`config.mk`:
```
export PLATFORM = asap7
export DESIGN_NAME = revaluate_sched
export DESIGN_NICKNAME = d
export VERILOG_FILES = /design/src/rtl/encoder_pkg.sv /design/src/rtl/rev_watchdog.sv /design/src/rtl/revaluate_sched.sv
export SDC_FILE = /design/constraint.sdc
export NUM_CORES = 1
export LEC_CHECK = 0
export BUFFER_PORTS_ARGS = -buffer_cell BUFx2_ASAP7_75t_R
export CAP_MARGIN = 20
export CORE_ASPECT_RATIO = 1.1
export CORE_MARGIN = 1
export CORE_UTILIZATION = 43
export CORNER = BC
export CTS_BUF_LIST = BUFx16f_ASAP7_75t_R
export DETAILED_ROUTE_END_ITERATION = 12
export PLACE_DENSITY = 0.68
export REMOVE_ABC_BUFFERS = 1
export SLEW_MARGIN = 20
export SYNTH_ARGS = -nofsm -noshare
export SYNTH_HDL_FRONTEND = slang
export SYNTH_SLANG_ARGS = --single-unit
```
`constraint.sdc`:
```
# times in ps, capacitances in fF
create_clock -name i_clk -period 360 [get_ports i_clk]
set_input_delay 90 -clock i_clk [delete_from_list [all_inputs] [get_ports i_clk]]
set_output_delay 90 -clock i_clk [all_outputs]
set_load 1 [all_outputs]
```
`src/rtl/encoder_pkg.sv`:
```
// Shared encoder definitions: scheduler state encoding and the default file-index width.
package encoder_pkg;

    localparam int unsigned FILE_W_DEF = 10;

    typedef enum logic [2:0] {
        S_IDLE   = 3'd0,
        S_LAUNCH = 3'd1,
        S_WAIT   = 3'd2,
        S_NEXT   = 3'd3,
        S_FIN    = 3'd4
    } sched_state_e;

endpackage

```
`src/rtl/rev_watchdog.sv`:
```
// Per-run watchdog: cleared before a run, counts while running, flags expiry when the count
// is about to reach TMO-1.
module rev_watchdog #(
    parameter int unsigned TMO   = 4096,
    parameter int unsigned TMO_W = 13
) (
    input  logic i_clk,
    input  logic i_rst_n,
    input  logic i_clear,
    input  logic i_run,
    output logic o_expire
);

    logic [TMO_W-1:0] r_count;
    logic [TMO_W-1:0] w_count_inc;

    assign w_count_inc = r_count + TMO_W'(1);
    assign o_expire    = i_run && (w_count_inc == TMO_W'(TMO - 1));

    always_ff @(posedge i_clk or negedge i_rst_n) begin
        if (!i_rst_n) begin
            r_count <= '0;
        end else if (i_clear) begin
            r_count <= '0;
        end else if (i_run) begin
            r_count <= w_count_inc;
        end
    end

endmodule

```
`src/rtl/revaluate_sched.sv`:
```
// Batch scheduler: runs revaluate over a wrapping range of file indices one file at a time,
// supervising each run with a watchdog and counting completed files.
module revaluate_sched
    import encoder_pkg::*;
#(
    parameter int unsigned FILE_W = FILE_W_DEF,
    parameter int unsigned TMO    = 4096,
    parameter int unsigned TMO_W  = 13
) (
    input  logic              i_clk,
    input  logic              i_rst_n,
    input  logic              i_go,
    input  logic [FILE_W-1:0] i_first_idx,
    input  logic [FILE_W-1:0] i_last_idx,
    input  logic              i_abort,
    output logic              o_rev_start,
    input  logic              i_rev_finish,
    output logic [FILE_W-1:0] o_file_index,
    output logic              o_busy,
    output logic              o_done,
    output logic              o_error,
    output logic [FILE_W:0]   o_files_done
);

    sched_state_e      r_state, w_state_d;
    logic              r_go;
    logic [FILE_W-1:0] r_go_first;
    logic [FILE_W-1:0] r_go_last;
    logic [FILE_W-1:0] r_last, w_last_d;
    logic              r_rev_start, w_rev_start_d;
    logic [FILE_W-1:0] r_file_index, w_file_index_d;
    logic              r_busy, w_busy_d;
    logic              r_done, w_done_d;
    logic              r_error, w_error_d;
    logic [FILE_W:0]   r_files_done, w_files_done_d;
    logic              w_wd_clear;
    logic              w_wd_run;
    logic              w_expire;

    assign w_wd_clear = (r_state == S_LAUNCH);
    assign w_wd_run   = (r_state == S_WAIT);

    rev_watchdog #(
        .TMO   (TMO),
        .TMO_W (TMO_W)
    ) u_watchdog (
        .i_clk    (i_clk),
        .i_rst_n  (i_rst_n),
        .i_clear  (w_wd_clear),
        .i_run    (w_wd_run),
        .o_expire (w_expire)
    );

    // The request and its range are registered once: launch lands two cycles after go, and a
    // go raised in the done cycle (busy already low) is still seen in IDLE.
    always_ff @(posedge i_clk or negedge i_rst_n) begin
        if (!i_rst_n) begin
            r_go       <= 1'b0;
            r_go_first <= '0;
            r_go_last  <= '0;
        end else begin
            r_go       <= i_go;
            r_go_first <= i_first_idx;
            r_go_last  <= i_last_idx;
        end
    end

    always_ff @(posedge i_clk or negedge i_rst_n) begin
        if (!i_rst_n) begin
            r_state      <= S_IDLE;
            r_last       <= '0;
            r_rev_start  <= 1'b0;
            r_file_index <= '0;
            r_busy       <= 1'b0;
            r_done       <= 1'b0;
            r_error      <= 1'b0;
            r_files_done <= '0;
        end else begin
            r_state      <= w_state_d;
            r_last       <= w_last_d;
            r_rev_start  <= w_rev_start_d;
            r_file_index <= w_file_index_d;
            r_busy       <= w_busy_d;
            r_done       <= w_done_d;
            r_error      <= w_error_d;
            r_files_done <= w_files_done_d;
        end
    end

    always_comb begin
        w_state_d      = r_state;
        w_last_d       = r_last;
        w_rev_start_d  = 1'b0;
        w_file_index_d = r_file_index;
        w_busy_d       = r_busy;
        w_done_d       = 1'b0;
        w_error_d      = r_error;
        w_files_done_d = r_files_done;
        unique case (r_state)
            S_IDLE: begin
                if (r_go) begin
                    w_state_d      = S_LAUNCH;
                    w_last_d       = r_go_last;
                    w_file_index_d = r_go_first;
                    w_files_done_d = '0;
                    w_error_d      = 1'b0;
                    w_busy_d       = 1'b1;
                    w_rev_start_d  = 1'b1;
                end
            end
            S_LAUNCH: begin
                w_state_d = S_WAIT;
            end
            S_WAIT: begin
                // A finish in the expiry cycle still counts as a completed file.
                if (i_rev_finish) begin
                    w_files_done_d = r_files_done + (FILE_W + 1)'(1);
                    w_state_d      = S_NEXT;
                end else if (w_expire) begin
                    w_error_d = 1'b1;
                    w_done_d  = 1'b1;
                    w_busy_d  = 1'b0;
                    w_state_d = S_FIN;
                end
            end
            S_NEXT: begin
                if ((r_file_index == r_last) || i_abort) begin
                    w_done_d  = 1'b1;
                    w_busy_d  = 1'b0;
                    w_state_d = S_FIN;
                end else begin
                    w_file_index_d = r_file_index + FILE_W'(1);
                    w_rev_start_d  = 1'b1;
                    w_state_d      = S_LAUNCH;
                end
            end
            S_FIN: begin
                w_state_d = S_IDLE;
            end
            default: begin
                w_state_d = S_IDLE;
            end
        endcase
    end

    assign o_rev_start  = r_rev_start;
    assign o_file_index = r_file_index;
    assign o_busy       = r_busy;
    assign o_done       = r_done;
    assign o_error      = r_error;
    assign o_files_done = r_files_done;

endmodule

```
==> results of run 1 <==
-- state kept, by name (all words and copies together) (netlist names) --
| name | cells |
|---|---|
| r_state | 3 |
| o_rev_start | 1 |
| o_busy | 1 |
| r_go_first | 10 |
| r_last | 10 |
| u_watchdog.r_count | 13 |
| o_error | 1 |
| o_file_index | 10 |
| o_files_done | 11 |
| r_go | 1 |
| o_done | 1 |
| r_go_last | 10 |
-- cells in the final DEF (no fill, tap or decap), types with 3 or more instances in the layout --
cell type,instances
INVx1,41
OAI21x1,17
NOR2x1,8
XNOR2x2,14
AND3x1,6
AO32x1,3
OR2x2,7
DFFASRHQNx1,72
AO22x1,12
AND2x2,18
OR5x1,5
AOI22x1,5
AND4x1,5
BUFx2,49
AO21x1,24
OA21x2,13
BUFx16f,9
OR4x1,7
NAND2x1,9
INVx2,4
OR3x1,14
TIEHIx1,72
AOI21x1,12
-- kinds of logic (layout without fill, tap and decap cells) --
| group | Yosys count | count (layout) |
|---|---|---|
| flip-flops | 72 | 72 |
| XOR/XNOR | 16 | 16 |
| AO/OA/AOI/OAI | 92 | 92 |
| other | 1 | 72 |
| buffers and inverters | 53 | 106 |
| AND/OR/NAND/NOR | 82 | 82 |
-- path summary, 6_finish.rpt --
path / to / cells after the start
worst max-delay path: r_state[2] / 5
worst min-delay path: o_error / 1
worst max register to register: r_state[2] / 5
worst min register to register: o_error / 1
max in group asynchronous: r_last[4] / 2
min in group asynchronous: r_go_first[9] / 1
-- worst max-delay path, cell delays in order, from the launching register on --
cell and delay [ps]:
DFFASRHQNx1 56, OR5x1 45, XNOR2x1 22, OR5x1 35, OR5x2 48, NAND2x1 11
-- through the flow --
stage                     instances  hold slack [ps]  worst slack, ps  total power, mW
after global placement          507             38.9              114            0.991
after CTS                       522             39.4              127             1.36
final                           522             39.0              127             1.35
after floorplan                 374             37.0              103            0.886
after detailed placement        507             39.2              114            0.996
after global routing            522             41.5              121             1.40
-- power groups by stage --
stage	sequential [mW]	combinational (mW)	clock [mW]
5_1_grt	0.484	0.539	0.375
4_1_cts	0.477	0.518	0.366
3_3_place_gp	0.479	0.512	0
2_1_floorplan	0.465	0.421	0
6_report	0.476	0.514	0.362
3_5_place_dp	0.480	0.516	0
-- cell type report --
type | instances | area, µm²
Clock buffer | 9 | 2.89
Clock inverter | 6 | 0.350
Fill cell | 636 | 51.9
Inverter | 40 | 1.75
Multi-Input combinational cell | 190 | 20.6
Sequential cell | 72 | 27.3
Tap cell | 82 | 2.39
Tie cell | 72 | 3.15
Timing Repair Buffer | 51 | 3.81
-- routing by layer --
layer / vias to the layer above / track usage
M1: 1249 / -
M2: 1884 / 0.150
M3: 146 / 0.145
M4: 44 / 0.0244
M5: 2 / 0.0283
M6: 0 / 0
M7: - / 0
==> flow_summary.yaml, run 1 <==
setup_path:
  r2r-start: "u_watchdog.r_count[1]"
  crit_required_ps: 381
  cp_max_fo: 6
  setup.worst_path.start_class: "flip-flop"
  arrival_ps: 254
  cp-startpoint: "u_watchdog.r_count[1]"
  critical_path_class: "flip-flop to flip-flop"
  r2r_slack_ps: 127
  endpoint_kind: "flip-flop"
min_path:
  hold_class: "flip-flop to flip-flop"
  min_from: "o_error"
cts:
  clkTransAtPathRegs_ps: 8
  cts_tree: "done"
  clk_latency_ps: 38
  cts_sinks: 72
  clockRootBuffer: "BUFx16f"
  holdBufCountCts: 0
  cts_setup_buffers: 0
  cts_htree_levels: 3
  cts.path.max_buffers: 2
  post_cts_resized: 0
  cts_buffers: 9
synth:
  synth.most_common_cell: "DFFASRHQNx1"
  mappedNetlistArea_um2: 50.7
  ys_seq_area_frac: 0.539
  synth_ff_type: "DFFASRHQNx1"
  synth_fa_ha_area_frac: 0
  ys_async_sr_fraction: 1.00
  ys_warn_count: 1
  synth-compound-area-share: 0.206
  synthXorXnorAreaFrac: 0.0509
  synth_comb_area_leader: "compound AO/OA/AOI/OAI gates"
  synth_common_cells: "72 x DFFASRHQNx1, 40 x INVx1, 24 x AO21x1"
  synth_seq_cells: 72
  synth.top_cell.area_share: 0.539
  yosys-top-cells-area: "DFFASRHQNx1 54%, XNOR2x2 4.4%, AO21x1 4.1%"
  syn_avg_cell_area_um2: 0.160
  synth_simple_gate_area_frac: 0.150
  syn_inst: 316
  synth_cell_types: 29
  synth_area_leader_cell: "DFFASRHQNx1"
place:
  dpl_cell_area_um2: 59.0
  portBuffers: 49
  hpwl_um: 665
  gp_congestion: 0.519
routing:
  drc_errors: 0
  drtAntennaViolNets: 0
  dr_wl_m4_um: 75
  first_pass_iters: 2
  vias: 3325
  routed_via_density: 6.37
  wl_m3_um: 459
  wirelength_um: 907
  wl_m2_um: 328
  routedWlPerCell_um: 1.74
  drtIter0Drc: 99
timing:
  fmax_mhz: 4290
  layout_min_cycle_time_ps: 233
  rsz0062_at_grt: "false"
  drv_slew: 0
  hold_viol_final: 0
  setup_viol: 0
  setup_tns_ps: 0
  worst_pin_slew_ps: 138
  fin_crit_sh: 0.648
  finClkSkew_ps: 3.46
  slew_headroom: 0.569
grt:
  grt_max_degree: 42
  globalRouteOverflowTotal: 0
  track_usage: 0.0709
  grt_pass1_vias: 3211
  grt_pass1_wl_mm: 1.49
die:
  dieArea_um2: 165
  initial_utilization: 0.444
  rows: 41
  die_h_um: 13.4
  die_x_um: 12.4
  core_um2: 114
  ios: 50
power_and_ir_drop:
  ir_drop_mv: 7.39
  power.share.sequential: 0.352
  power.switching_mw: 0.486
  p_leak_nw: 28.5
  pwr-share-comb: 0.380
  intPower_mw: 0.866
  p_clk_frac: 0.268
  pwr_density_cell_nw_per_um2: 21700
  power_switching_share: 0.359
flow_run:
  max_cap_violations: 0
cells_and_area:
  syn_to_final_growth_pct: 22.8
  layout-drive-gt1-share: 0.284
  utilization: 0.545
  antenna_cells: 0
  finalInstanceArea_um2: 62.3
  nets: 461
outcome:
  status: "finished, final reports clean"
Power figures use the tool's default switching activity.
==> inputs of run 2 (changes only) <==
Settings changed: ABC_AREA set to 1, PLACE_DENSITY 0.68 to 0.7.
Clock period 360 ps to 210 ps, I/O delays scaled along.
==> run 2 against run 1 <==
  * Area after synthesis rose by 10%
  * Flip-flop and latch count did not move
  * Synthesized cell count rose by 14%
  * Fmax rose by 14%
  * Largest cell class unchanged
  * Worst setup slack got worse by 120 ps
  * Critical path depth rose by 6
==> flow_summary.yaml, run 2 <==
timing:
  fmax_mhz: 4900
  hold_viol_final: 0
  holdWs_ps: 13.4
  layout_min_cycle_time_ps: 204
  worst_pin_slew_ps: 79.1
  finClkSkew_ps: 3.68
  slew_headroom: 0.753
  drv_slew: 0
  fin_crit_sh: 0.972
  rsz0062_at_grt: "true"
  setup_viol: 0
setup_path:
  cp_max_fo: 11
  setup.worst_path.start_class: "flip-flop"
  critical_path_class: "flip-flop to flip-flop"
  rr_endpoint: "o_file_index[9]"
  crit_required_ps: 241
  endpoint_kind: "flip-flop"
  cp_slowest_cell: "DFFASRHQNx1"
  cp_cell_sequence: "BUFx3 > XNOR2x1 > NAND2x1 > NOR2x1 > NAND2x1 > OAI21x1 > OAI21x1 > BUFx6f > OAI21x1 > NOR2x2 > NOR2x2"
  r2r_cells: 11
  arrival_ps: 235
  r2r-start: "o_file_index[0]"
  r2r_slack_ps: 6
  cp_slowest_stage_delay_ps: 51
  crit_top_cell: "OAI21x1"
die:
  ios: 50
  initial_utilization: 0.436
  die_x_um: 12.9
  rows: 44
  die_h_um: 14.0
  dieArea_um2: 180
  core_um2: 128
synth:
  synth_common_cells: "72 x DFFASRHQNx1, 49 x INVx1, 33 x AO21x1"
  synth_ff_type: "DFFASRHQNx1"
  yosys-top-cells-area: "DFFASRHQNx1 49%, AO21x1 5.2%, NOR2x1 5.0%"
  syn_avg_cell_area_um2: 0.156
  synth_area_leader_cell: "DFFASRHQNx1"
  synth_seq_cells: 72
  mappedNetlistArea_um2: 56.0
  synth.top_cell.area_share: 0.488
  ys_seq_area_frac: 0.488
  ys_warn_count: 1
  synth_cell_types: 35
  synth.most_common_cell: "DFFASRHQNx1"
  ys_async_sr_fraction: 1.00
  syn_inst: 359
routing:
  wirelength_um: 997
  drtAntennaViolNets: 0
  first_pass_iters: 3
  vias: 3627
  routedWlPerCell_um: 1.64
  drc_errors: 0
  drtIter0Drc: 55
  routed_via_density: 5.96
cts:
  clockRootBuffer: "BUFx16f"
  cts_tree: "done"
  cts.path.max_buffers: 2
  cts_buffers: 9
  cts_sinks: 72
  cts_htree_levels: 3
  clk_latency_ps: 38
  clkTransAtPathRegs_ps: 9
grt:
  grt_pass1_wl_mm: 1.65
  track_usage: 0.0724
  grt_max_degree: 25
  globalRouteOverflowTotal: 0
  grt_pass1_vias: 3501
place:
  hpwl_um: 752
  gp_congestion: 0.578
  portBuffers: 49
flow_run:
  max_cap_violations: 0
min_path:
  min_from: "i_last_idx[6]"
  hold_class: "input pin to flip-flop"
  worstHoldEndpoint: "r_go_last[6]"
  min_path_cells: 1
cells_and_area:
  antenna_cells: 0
  layout-drive-gt1-share: 0.305
  largest_register_ff_count: 13
  syn_to_final_growth_pct: 26.8
  nets: 541
  layout_common_cells: "72 x DFFASRHQNx1, 72 x TIEHIx1, 51 x INVx1, 49 x BUFx2, 35 x BUFx3"
  largest_register: "u_watchdog.r_count"
outcome:
  status: "finished, final reports clean"
power_and_ir_drop:
  p_leak_nw: 34.9
  pwr_density_cell_nw_per_um2: 34800
  finalPower_mw: 2.47
  ir_drop_mv: 16.2
==> run 2: cell count changes in the layout (fill, tap and decap cells not counted), sizes merged, moves of 11 or more <==
cell,delta
OR3,-14
NAND2,+21
XOR2,+11
BUF,+36
NOR2,+35
AO22,-11
AND2,-12
AO32,+12
INV,+15
==> run 2: worst max path at each step <==
stage                      endpoint                  start  slack, ps  depth (start not counted)
floorplan           o_file_index[9]             r_state[0]        -61                          7
global placement             o_busy  u_watchdog.r_count[0]          7                          9
detailed placement           o_busy  u_watchdog.r_count[0]          3                          9
CTS                 o_file_index[9]        o_file_index[1]          2                         10
finish              o_file_index[9]        o_file_index[0]          6                         11
global route                 o_busy  u_watchdog.r_count[0]         -1                          9
==> run 2: kinds of logic after synthesis <==
logic type	synth area share
AND/OR/NAND/NOR	0.213
flip-flops	0.488
AO/OA/AOI/OAI	0.168
other	0.000782
buffers and inverters	0.0659
XOR/XNOR	0.0646
==> run 2: timing repair <==
item | in CTS | in global routing
hold buffers | 0 | 0
setup buffers | 0 | 9
setup endpoints to repair | 0 | 4
gates resized for setup | 0 | 2
==> run 2: metrics by stage <==
| stage | setup TNS [ps] | instances | worst slack (ps) | area [µm²] | utilization |
|---|---|---|---|---|---|
| finish | 0 | 609 | 5.96 | 71.0 | 0.553 |
| global route | -2.30 | 609 | -1.44 | 71.0 | 0.553 |
| CTS | 0 | 599 | 1.68 | 70.0 | 0.545 |
| floorplan | -549 | 418 | -60.7 | 57.8 | - |
| global placement | 0 | 583 | 6.64 | 66.6 | 0.519 |
| detailed placement | 0 | 583 | 2.86 | 66.6 | 0.519 |
==> run 2: power by group <==
part	total (mW)	internal, mW	switching, mW
Combinational	1.11	0.534	0.579
Sequential	0.716	0.592	0.125
Clock	0.640	0.403	0.238
==> run 2: per-layer routing <==
metal	global-route usage	wire, µm
M7	0	0
M6	0	0
M5	0.0283	40
M4	0.0247	84
M3	0.143	509
M2	0.159	362
==> run 2: critical path, delay by kind of cell, from the launching register on <==
| family | cells | cell delay, ps |
|---|---|---|
| simple gates | 5 | 49 |
| flops | 1 | 51 |
| compound gates | 3 | 38 |
| xor+xnor | 1 | 15 |
| buf+inv | 2 | 40 |
==> run 2: cell type report <==
type	instances	area, µm²
Clock buffer	9	2.89
Timing Repair Buffer	87	7.07
Clock inverter	7	0.481
Tie cell	72	3.15
Multi-Input combinational cell	220	25.1
Fill cell	652	57.3
Tap cell	88	2.57
Sequential cell	72	27.3
Inverter	54	2.45
==> inputs of run 3 (changes only) <==
Settings changed: CORE_UTILIZATION 43 to 40, PLACE_DENSITY 0.7 to 0.66.
==> run 3 against run 2 <==
  * Die area grew 6.4%
  * Non-clock buffer count shrank 4
  * Cell area shrank 0.16%
  * Global-route usage shrank 0.50 points
  * Critical path type unchanged
  * Sequential share of layout area grew 0.063 points
  * Highest routed layer unchanged
  * Routed wire length grew 1.1%
  * Flip-flop and latch count is the same
  * Largest power group unchanged
  * Critical path depth shrank 2
==> flow_summary.yaml, run 3 (synthesized netlist as in run 2, its figures left out) <==
die:
  dieArea_um2: 191
  rows: 45
  die_h_um: 14.4
  initial_utilization: 0.410
  core_um2: 136
  ios: 50
  die_x_um: 13.3
routing:
  drtIter0Drc: 119
  first_pass_iters: 4
  drtAntennaViolNets: 0
  wl_m3_um: 500
  vias: 3622
  wirelength_mm: 1.01
  drc_errors: 0
  routedWlPerCell_um: 1.66
  dr_wl_m4_um: 78
  wl_m2_um: 391
  routed_via_density: 5.97
setup_path:
  crit_required_ps: 231
  cp_slowest_stage_delay_ps: 52
  cp_slowest_cell: "DFFASRHQNx1"
  critPathBufInv: 0
  cp_max_fo: 5
  r2r_cells: 9
  critical_path_class: "flip-flop to flip-flop"
  r2r-start: "u_watchdog.r_count[1]"
  cp_top_family: "simple AND/OR/NAND/NOR gates"
  rr_endpoint: "o_busy"
  setup.worst_path.start_class: "flip-flop"
  r2r_slack_ps: 5
  arrival_ps: 226
  endpoint_kind: "flip-flop"
  cp_cell_sequence: "NOR2x2 > NAND2x2 > NOR2x2 > XOR2x2 > NAND2x2 > NOR2x2 > NAND2x2 > AOI21x1 > OAI21x1"
min_path:
  min_from: "i_last_idx[0]"
  hold_class: "input pin to flip-flop"
  worstHoldEndpoint: "r_go_last[0]"
  min_path_cells: 1
cts:
  clkTransAtPathRegs_ps: 9
  cts.path.max_buffers: 2
  cts_tree: "done"
  clockRootBuffer: "BUFx16f"
  clk_latency_ps: 37
  cts_sinks: 72
  cts_htree_levels: 3
  cts_buffers: 9
  holdBufCountCts: 0
timing:
  fmax_mhz: 4880
  worst_pin_slew_ps: 75.6
  setup_tns_ps: 0
  fin_crit_sh: 0.976
  finClkSkew_ps: 2.99
  setup_viol: 0
  layout_min_cycle_time_ps: 205
  drv_slew: 0
  hold_viol_final: 0
  slew_headroom: 0.764
  fin_ws_ps: 4.98
grt:
  track_usage: 0.0673
  globalRouteOverflowTotal: 0
  grt_pass1_wl_mm: 1.64
  grt_pass1_vias: 3466
  grt_max_degree: 39
place:
  dp_slack_ps: 2.97
  portBuffers: 49
  gp_congestion: 0.558
  dpl_cell_area_um2: 66.4
  hpwl_um: 762
power_and_ir_drop:
  intPower_mw: 1.54
  p_leak_nw: 34.6
  pwr-share-comb: 0.449
  pwr_density_cell_nw_per_um2: 35200
  p_clk_frac: 0.262
  power_switching_share: 0.384
  power.switching_mw: 0.957
  ir_drop_mv: 15.5
  power.share.sequential: 0.289
cells_and_area:
  layout_common_cells: "72 x DFFASRHQNx1, 72 x TIEHIx1, 50 x INVx1, 49 x BUFx2, 33 x AO21x1"
  finalInstanceArea_um2: 70.8
  fillers: 700
  syn_to_final_growth_pct: 26.6
  nets: 537
  layout-drive-gt1-share: 0.302
  largest_register_ff_count: 13
  antenna_cells: 0
  largest_register: "u_watchdog.r_count"
flow_run:
  max_cap_violations: 0
outcome:
  status: "finished, final reports clean"
[run 3: cell count changes in the layout (fill, tap and decap cells not counted)]
cell    before  now
INVx4        1    3
BUFx6f       3    4
INVx3        3    1
INVx1       51   50
BUFx4f       0    1
BUFx3       35   29
INVx5        1    2
[run 3: final cells by class]
cell class	count	area, µm²	area share
well taps	90	2.62	0.0370
multi-input cells	220	25.1	0.354
repair buffers	83	6.81	0.0961
inverters	54	2.45	0.0346
clock buffers	9	2.89	0.0407
flip-flops and latches	72	27.3	0.385
clock inverters	7	0.569	0.00803
tie cells	72	3.15	0.0445
[run 3: timing repair]
item                       CTS  global route
gates resized for setup      0             4
setup endpoints to repair    1             3
pin swaps                    0             7
gates cloned                 0             2
setup buffers                1             7
[run 3: how the worst max path moves through the flow]
stage / start / endpoint / slack [ps] / depth (start not counted)
finish: u_watchdog.r_count[1] / o_busy / 5 / 9
global route: o_file_index[1] / o_file_index[9] / -0.3 / 10
CTS: o_file_index[1] / o_file_index[9] / 2 / 10
detailed placement: u_watchdog.r_count[0] / o_busy / 3 / 9
global placement: u_watchdog.r_count[0] / o_busy / 7 / 9
floorplan: r_state[0] / o_file_index[9] / -61 / 7
[run 3: metal layers]
metal,vias up,global-route usage,part of all wire
M6,0,0,0
M2,1988,0.150,0.39
M1,1393,-,-
M4,39,0.0203,0.077
M3,202,0.132,0.50
M7,-,0,0
M5,0,0.0281,0.039
[run 3: metrics by stage]
| step | power [mW] | utilization | instances | hold slack (ps) |
|---|---|---|---|---|
| floorplan | 1.54 | - | 418 | 34.1 |
| global placement | 1.81 | 0.486 | 581 | 34.4 |
| detailed placement | 1.82 | 0.486 | 581 | 34.8 |
| CTS | 2.48 | 0.512 | 598 | 12.2 |
| global route | 2.58 | 0.519 | 607 | 12.0 |
| finish | 2.49 | 0.519 | 607 | 14.2 |
[run 3: power by group through the flow]
| stage | Combinational (mW) | Clock, mW | Sequential, mW |
|---|---|---|---|
| final | 1.12 | 0.653 | 0.720 |
| after global routing | 1.18 | 0.678 | 0.730 |
| after CTS | 1.10 | 0.660 | 0.722 |
| after detailed placement | 1.09 | 0 | 0.729 |
| after global placement | 1.08 | 0 | 0.726 |
| after floorplan | 0.799 | 0 | 0.742 |
